--- src/rtl/aes_pkg.sv ---
// Shared AES-128 types: command opcodes and the 32-bit word used on control/key buses.
package aes_pkg;

    typedef enum logic [2:0] {
        NOOP            = 3'd0,
        AESENC          = 3'd1,
        AESENCLAST      = 3'd2,
        AESDEC          = 3'd3,
        AESDECLAST      = 3'd4,
        AESIMC          = 3'd5,
        AESKEYGENASSIST = 3'd6,
        AESENCFULL      = 3'd7
    } opcode;

    typedef logic [31:0] aes_32;

endpackage

--- src/rtl/aes_ctrl.sv ---
// Sequencing FSM for the AES-128 core: decodes a command and strobes the round datapath,
// S-box mux and key generator. Outputs are a decode of state, round count and latched opcode.
module aes_ctrl
    import aes_pkg::*;
#(
    parameter int unsigned NR = 10
) (
    input  logic  clk,
    input  logic  nrst,
    input  logic  start_i,
    input  opcode opcode_i,
    output logic  full_enc_o,
    output logic  zero_rnd_o,
    output logic  key_sel_o,
    output logic  final_rnd_o,
    output logic  en_rnd_o,
    output logic  key_sub_o,
    output logic  en_key_o,
    output logic  gen_key_o,
    output logic  next_rnd_o,
    output logic  cipher_ready_o,
    output logic  key_ready_o,
    output logic  busy_o,
    output aes_32 r_con_ctrl_o
);

    localparam int unsigned RW = 4;

    typedef enum logic [2:0] {
        IDLE = 3'd0,
        INIT = 3'd1,
        KEY  = 3'd2,
        RND  = 3'd3,
        DONE = 3'd4
    } state_t;

    state_t        state_q, state_d;
    logic [RW-1:0] rnd_q, rnd_d;
    opcode         op_q, op_d;

    // Round constant; index 0 serves the single KEYGENASSIST op, which uses rcon = 01.
    function automatic logic [7:0] rcon_of(input logic [RW-1:0] r);
        case (r)
            4'd0, 4'd1: rcon_of = 8'h01;
            4'd2:       rcon_of = 8'h02;
            4'd3:       rcon_of = 8'h04;
            4'd4:       rcon_of = 8'h08;
            4'd5:       rcon_of = 8'h10;
            4'd6:       rcon_of = 8'h20;
            4'd7:       rcon_of = 8'h40;
            4'd8:       rcon_of = 8'h80;
            4'd9:       rcon_of = 8'h1B;
            4'd10:      rcon_of = 8'h36;
            default:    rcon_of = 8'h00;
        endcase
    endfunction

    always_ff @(posedge clk) begin
        if (!nrst) begin
            state_q <= IDLE;
            rnd_q   <= '0;
            op_q    <= NOOP;
        end else begin
            state_q <= state_d;
            rnd_q   <= rnd_d;
            op_q    <= op_d;
        end
    end

    always_comb begin
        state_d        = state_q;
        rnd_d          = rnd_q;
        op_d           = op_q;
        full_enc_o     = 1'b0;
        zero_rnd_o     = 1'b0;
        key_sel_o      = 1'b0;
        final_rnd_o    = 1'b0;
        en_rnd_o       = 1'b0;
        key_sub_o      = 1'b0;
        en_key_o       = 1'b0;
        gen_key_o      = 1'b0;
        next_rnd_o     = 1'b0;
        cipher_ready_o = 1'b0;
        key_ready_o    = 1'b0;
        busy_o         = 1'b0;
        r_con_ctrl_o   = '0;

        case (state_q)
            IDLE: begin
                if (start_i) begin
                    op_d  = opcode_i;
                    rnd_d = '0;
                    case (opcode_i)
                        AESENCFULL:         state_d = INIT;
                        AESENC, AESENCLAST: state_d = RND;
                        AESKEYGENASSIST:    state_d = KEY;
                        default:            state_d = IDLE;
                    endcase
                end
            end
            INIT: begin
                full_enc_o = 1'b1;
                zero_rnd_o = 1'b1;
                en_rnd_o   = 1'b1;
                busy_o     = 1'b1;
                rnd_d      = RW'(1);
                state_d    = KEY;
            end
            KEY: begin
                full_enc_o   = (op_q == AESENCFULL);
                key_sub_o    = 1'b1;
                gen_key_o    = 1'b1;
                en_key_o     = 1'b1;
                busy_o       = 1'b1;
                r_con_ctrl_o = {rcon_of(rnd_q), 24'h0};
                state_d      = (op_q == AESENCFULL) ? RND : DONE;
            end
            RND: begin
                en_rnd_o = 1'b1;
                busy_o   = 1'b1;
                state_d  = DONE;
                if (op_q == AESENCFULL) begin
                    full_enc_o  = 1'b1;
                    key_sel_o   = 1'b1;
                    next_rnd_o  = 1'b1;
                    final_rnd_o = (rnd_q == RW'(NR));
                    // Alternate back to key expansion until the last round has run.
                    if (rnd_q < RW'(NR)) begin
                        rnd_d   = rnd_q + RW'(1);
                        state_d = KEY;
                    end
                end else begin
                    final_rnd_o = (op_q == AESENCLAST);
                end
            end
            DONE: begin
                cipher_ready_o = (op_q != AESKEYGENASSIST);
                key_ready_o    = (op_q == AESKEYGENASSIST);
                state_d        = IDLE;
            end
            default: state_d = IDLE;
        endcase
    end

endmodule

--- config.mk ---
export PLATFORM = asap7
export DESIGN_NAME = aes_ctrl
export DESIGN_NICKNAME = d
export VERILOG_FILES = /design/src/rtl/aes_pkg.sv /design/src/rtl/aes_ctrl.sv
export SDC_FILE = /design/constraint.sdc
export NUM_CORES = 1
export LEC_CHECK = 0
export BUFFER_PORTS_ARGS = -buffer_cell BUFx2_ASAP7_75t_R
export CAP_MARGIN = 30
export CORE_UTILIZATION = 51
export CORNER = TC
export DETAILED_ROUTE_END_ITERATION = 10
export PLACE_DENSITY = 0.81
export RECOVER_POWER = 100
export SLEW_MARGIN = 20
export SYNTH_ARGS = -nofsm -noshare
export SYNTH_HDL_FRONTEND = slang
export SYNTH_SLANG_ARGS = --single-unit
--- constraint.sdc ---
# times in ps, capacitances in fF
create_clock -name clk -period 370 [get_ports clk]
set_input_delay 0 -clock clk [delete_from_list [all_inputs] [get_ports clk]]
set_output_delay 0 -clock clk [all_outputs]
set_load 0.5 [all_outputs]
==> metrics, run 1 <==
CTS clk-pin slew, worst paths=32 ps; post-synthesis cell type count=39; commonest non-fill, non-tap cell in the layout=BUFx2; largest net degree at the start of global routing=12; Tmin final=323 ps; final setup violation count=0; Layout Skew=3.71 ps; Die H=8.00 um; maximum buffer depth of the clock tree=2; worst-skew pair later-pin latency=45 ps; TNS Setup=0 ps; Primary FF master, synth=DFFHQNx1; fill count=194; Detail Placement HPWL=261 um; remaining antenna violation count=0; CTS sink cnt=18; fin cells=227; WP data arrival=367 ps; GRT Resource Usage Total=6.35%; Root Driver=BUFx2; Final Util=60.7%; critical path class=reg -> reg; Pint=0.0876 mW; Tcrit/Tclk final=87.4%; GPL Wtd Cong=0.501; register area share after synthesis=28.6%; CTS tree=built; starting density of the core=54.5%; CTS Buf Count=3; Worst VDD drop=0.00193 V; Async SR Flop Fraction=0%; Core Region=33.7 um2; sw power=0.0376 mW; P&R area growth vs syn=11.4%; status=completed; Placement Rows=21; synth warn=1; mean area per synthesized cell=0.117 um2; I/O pins=50; Vias=1,319; CTS HTree Levels=1; slew margin rel.=69.4%; Port Buffer Count=25; WP data required=414 ps; f_max=3090 MHz; Slew @ Worst Pin=98.0 ps; Flop pwr share=52.1%; most frequent cells in the layout=36 x BUFx2, 24 x TIELOx1, 18 x DFFHQNx1; Clock power frac=24.9%; die width=8.00 um; Mapped Area=18.4 um2; # diodes=0; WHS=6.67 ps; Worst setup SP type=register; first-pass GRT wire length=544 um; Pwr Total=0.125 mW; vias per cell=5.81; Die Footprint=64.0 um2; Worst setup EP type=register; pwr dens=6130 nW/um2; gr ovfl total=0; #FFs+latches synth=18; WL final=321 um; Post-layout nets=192; Post-Synthesis Cells=157; Leak=18.1 nW; Post-CTS Setup Bufs=0; number of global-route vias before repair=1,252; max-cap violation count=0; Logic pwr share=22.9%; worst-path maximum fanout=11; DRT iter0 DRCs=22; share of cells above drive strength 1=38.4%; Placed Cells incl. Taps=215; Post-route DRC=0; RSZ-0062 raised after global routing=false; routed wire length per instance=1.41 um; Hold Vio Cnt, Final=0; DR pass1 iterations=2; worst hold path type=in -> reg; Slew Viols, Final=0; sw frac=30.0%
[metrics by stage]
stage / setup WS [ps] / cell area (um2)
2_1_floorplan: 94.0 / 19.4
3_3_place_gp: 73.3 / 19.9
3_5_place_dp: 67.9 / 19.9
4_1_cts: 69.5 / 20.8
5_1_grt: 32.8 / 20.4
6_report: 46.6 / 20.4
[repair_timing]
| action | CTS | global route |
|---|---|---|
| endpoints found under the hold margin | 4 | 0 |
| hold buffers | 8 | 0 |
| resized for setup | 0 | 0 |
[path summary, 6_finish.rpt]
path | startpoint | endpoint | depth (start not counted) | slack, ps
setup / recovery | state_q[1] | register | 7 | 47
hold / removal | nrst | state_q[2] | 4 | 7
setup reg to reg | state_q[1] | register | 7 | 47
hold reg to reg | state_q[1] | state_q[1] | 1 | 95
[power groups by stage]
stage / Combinational, mW / Sequential, mW / Clock [mW]
finish: 0.0287 / 0.0653 / 0.0312
global route: 0.0306 / 0.0655 / 0.0334
global placement: 0.0262 / 0.0683 / 0
detailed placement: 0.0266 / 0.0684 / 0
floorplan: 0.0291 / 0.0662 / 0
CTS: 0.0289 / 0.0659 / 0.0318
[layout make-up]
cell class | count | area (um2) | area share (%)
repair buffers | 33 | 2.41 | 11.8
flip-flops and latches | 18 | 5.25 | 25.7
well taps | 42 | 1.22 | 5.99
inverters | 18 | 1.02 | 4.99
clock buffers | 4 | 0.335 | 1.64
multi-input cells | 88 | 9.16 | 44.8
tie cells | 24 | 1.05 | 5.14
[layer usage]
metal / global-route usage (%) / vias up / routed length, um
M1: - / 524 / -
M2: 14.5 / 671 / 112
M3: 11.5 / 93 / 149
M4: 0.943 / 31 / 32
M5: 4.48 / 0 / 26
M6: 0 / 0 / 0
M7: 0 / - / 0
[cell usage after synthesis, types with 5 or more instances]
master	n	area, um2
AND2x2	12	1.05
AND3x1	7	0.612
BUFx2	29	2.11
DFFHQNx1	18	5.25
INVx1	10	0.437
NAND2x1	7	0.612
NOR2x1	10	0.875
OA211x2	5	0.583
OA21x2	5	0.510
OR3x1	6	0.525
[cell families (layout without fill, tap and decap cells)]
kind of cell           count (synthesis)  after routing  synth area share, %
other                                  1             24                0.238
flip-flops                            18             18                 28.6
AO/OA/AOI/OAI                         28             28                 18.0
XOR/XNOR                               3              3                 2.70
buffers and inverters                 50             55                 19.7
AND/OR/NAND/NOR                       57             57                 30.8
[worst max-delay path: stages, from the launching register on]
cell,delay [ps]
DFFHQNx1,88
INVx1,32
AND3x1,51
AOI22x1,21
AND3x1,32
INVx1,27
XNOR2x2,41
AO22x1,26
Power figures use the tool's default switching activity.
==> inputs of run 2 (changes only) <==
Settings changed: MAX_ROUTING_LAYER set to M5.
==> metrics, run 2 (synthesis results as in run 1) <==
status=completed; share of cells above drive strength 1=37.8%; Post-layout nets=192; Placed Cells incl. Taps=215; worst path cell trace=INVx1, AND3x1, AOI22x1, AND3x1, INVx1, XNOR2x2, AO22x1; DR pass1 iterations=2; worst-path maximum fanout=11; Slew @ Worst Pin=96.2 ps; Vias=1,287; Tmin final=324 ps; CTS tree=built; maximum buffer depth of the clock tree=2; CTS sink cnt=18; slowest stage delay, CP=89 ps; fin cells=227; commonest non-fill, non-tap cell in the layout=BUFx2; final setup violation count=0; first-pass GRT wire length=531 um; Layout Skew=3.32 ps; critical path class=reg -> reg; Post-route DRC=0; R2R Setup Slk=46 ps; Leak=18.1 nW; Tcrit/Tclk final=87.6%; most frequent cells in the layout=36 x BUFx2, 24 x TIELOx1, 18 x DFFHQNx1; WP data required=415 ps; vias per cell=5.67; Slew Viols, Final=0; M2 Routed Length=123 um; RSZ-0062 raised after global routing=false; Placement Rows=21; GPL Wtd Cong=0.517; slew margin rel.=69.9%; WL final=320 um; I/O pins=50; TNS Setup=0 ps; worst setup margin=45.9 ps; M3 wire len=150 um; DRT iter0 DRCs=24; pwr dens=6160 nW/um2; P&R area growth vs syn=11.3%; pre-CTS setup slack=67.9 ps; Die Footprint=64.0 um2; Post-CTS Setup Bufs=0; post-cts resize count=0; Root Driver=BUFx2; CP max-delay cell=DFFHQNx1; fill count=192; hold bufs inserted after CTS=8; starting density of the core=54.5%; Core Region=33.7 um2; Die H=8.00 um; number of global-route vias before repair=1,207; worst-skew pair later-pin latency=46 ps; Worst setup EP type=register; # diodes=0; Port Buffer Count=25; GRT Resource Usage Total=8.23%; WHS=16.2 ps; die width=8.00 um; worst hold path type=in -> reg; f_max=3090 MHz; gr ovfl total=0; hold depth=4; CTS Buf Count=3; max-cap violation count=0; WP data arrival=369 ps; CTS HTree Levels=1; endpoint of the worst hold path=state_q[0]; Detail Placement HPWL=259 um; CTS clk-pin slew, worst paths=33 ps; Worst setup SP type=register; routed wire length per instance=1.41 um; remaining antenna violation count=0; M4 wire length=22 um; Worst VDD drop=0.00189 V; largest net degree at the start of global routing=12; Hold Vio Cnt, Final=0; RR Startpoint=state_q[1]; Worst Hold Launch=start_i; Worst Reg-to-Reg Cells=7
run 2: worst max-delay path by stage:
| stage | from | endpoint | slack [ps] | cells past startpoint |
|---|---|---|---|---|
| after global routing | state_q[1] | register | 32 | 7 |
| final | state_q[1] | register | 46 | 7 |
| after CTS | state_q[1] | register | 65 | 7 |
| after floorplan | op_q[0] | register | 94 | 7 |
| after global placement | state_q[1] | register | 73 | 7 |
| after detailed placement | state_q[1] | register | 68 | 7 |
run 2: critical path, delay by kind of cell, from the launching register on:
family / cells / cell delay [ps]
simple gates: 2 / 84
xor+xnor: 1 / 41
buf+inv: 2 / 59
flops: 1 / 89
compound gates: 2 / 48
run 2: area by class of cell:
type / instances / area [um2] / share of cell area [%]
tap: 42 / 1.22 / 6.00
tie: 24 / 1.05 / 5.14
timing repair buffer: 33 / 2.41 / 11.8
multi-input combinational: 88 / 9.16 / 44.8
clock buffer: 4 / 0.335 / 1.64
inverter: 18 / 1.01 / 4.93
sequential: 18 / 5.25 / 25.7
run 2: per-layer routing:
metal | track usage, % | vias up | part of all wire (%)
M7 | - | - | 0
M6 | - | 0 | 0
M5 | 4.15 | 0 | 7.2
M4 | 1.01 | 31 | 6.9
M3 | 11.7 | 76 | 47
M2 | 14.2 | 657 | 38
M1 | - | 523 | -
run 2: stage by stage:
step	utilization, %	instance area (um2)	total power, mW
after detailed placement	59.0	19.9	0.0951
after global routing	60.6	20.4	0.129
after CTS	61.8	20.8	0.127
after floorplan	-	19.4	0.0953
after global placement	59.0	19.9	0.0945
final	60.6	20.4	0.126
run 2: power by group:
part / total (mW) / switching, mW / internal (mW)
combinational: 0.0287 / 0.0149 / 0.0137
sequential: 0.0652 / 0.00458 / 0.0606
clock: 0.0321 / 0.0188 / 0.0133
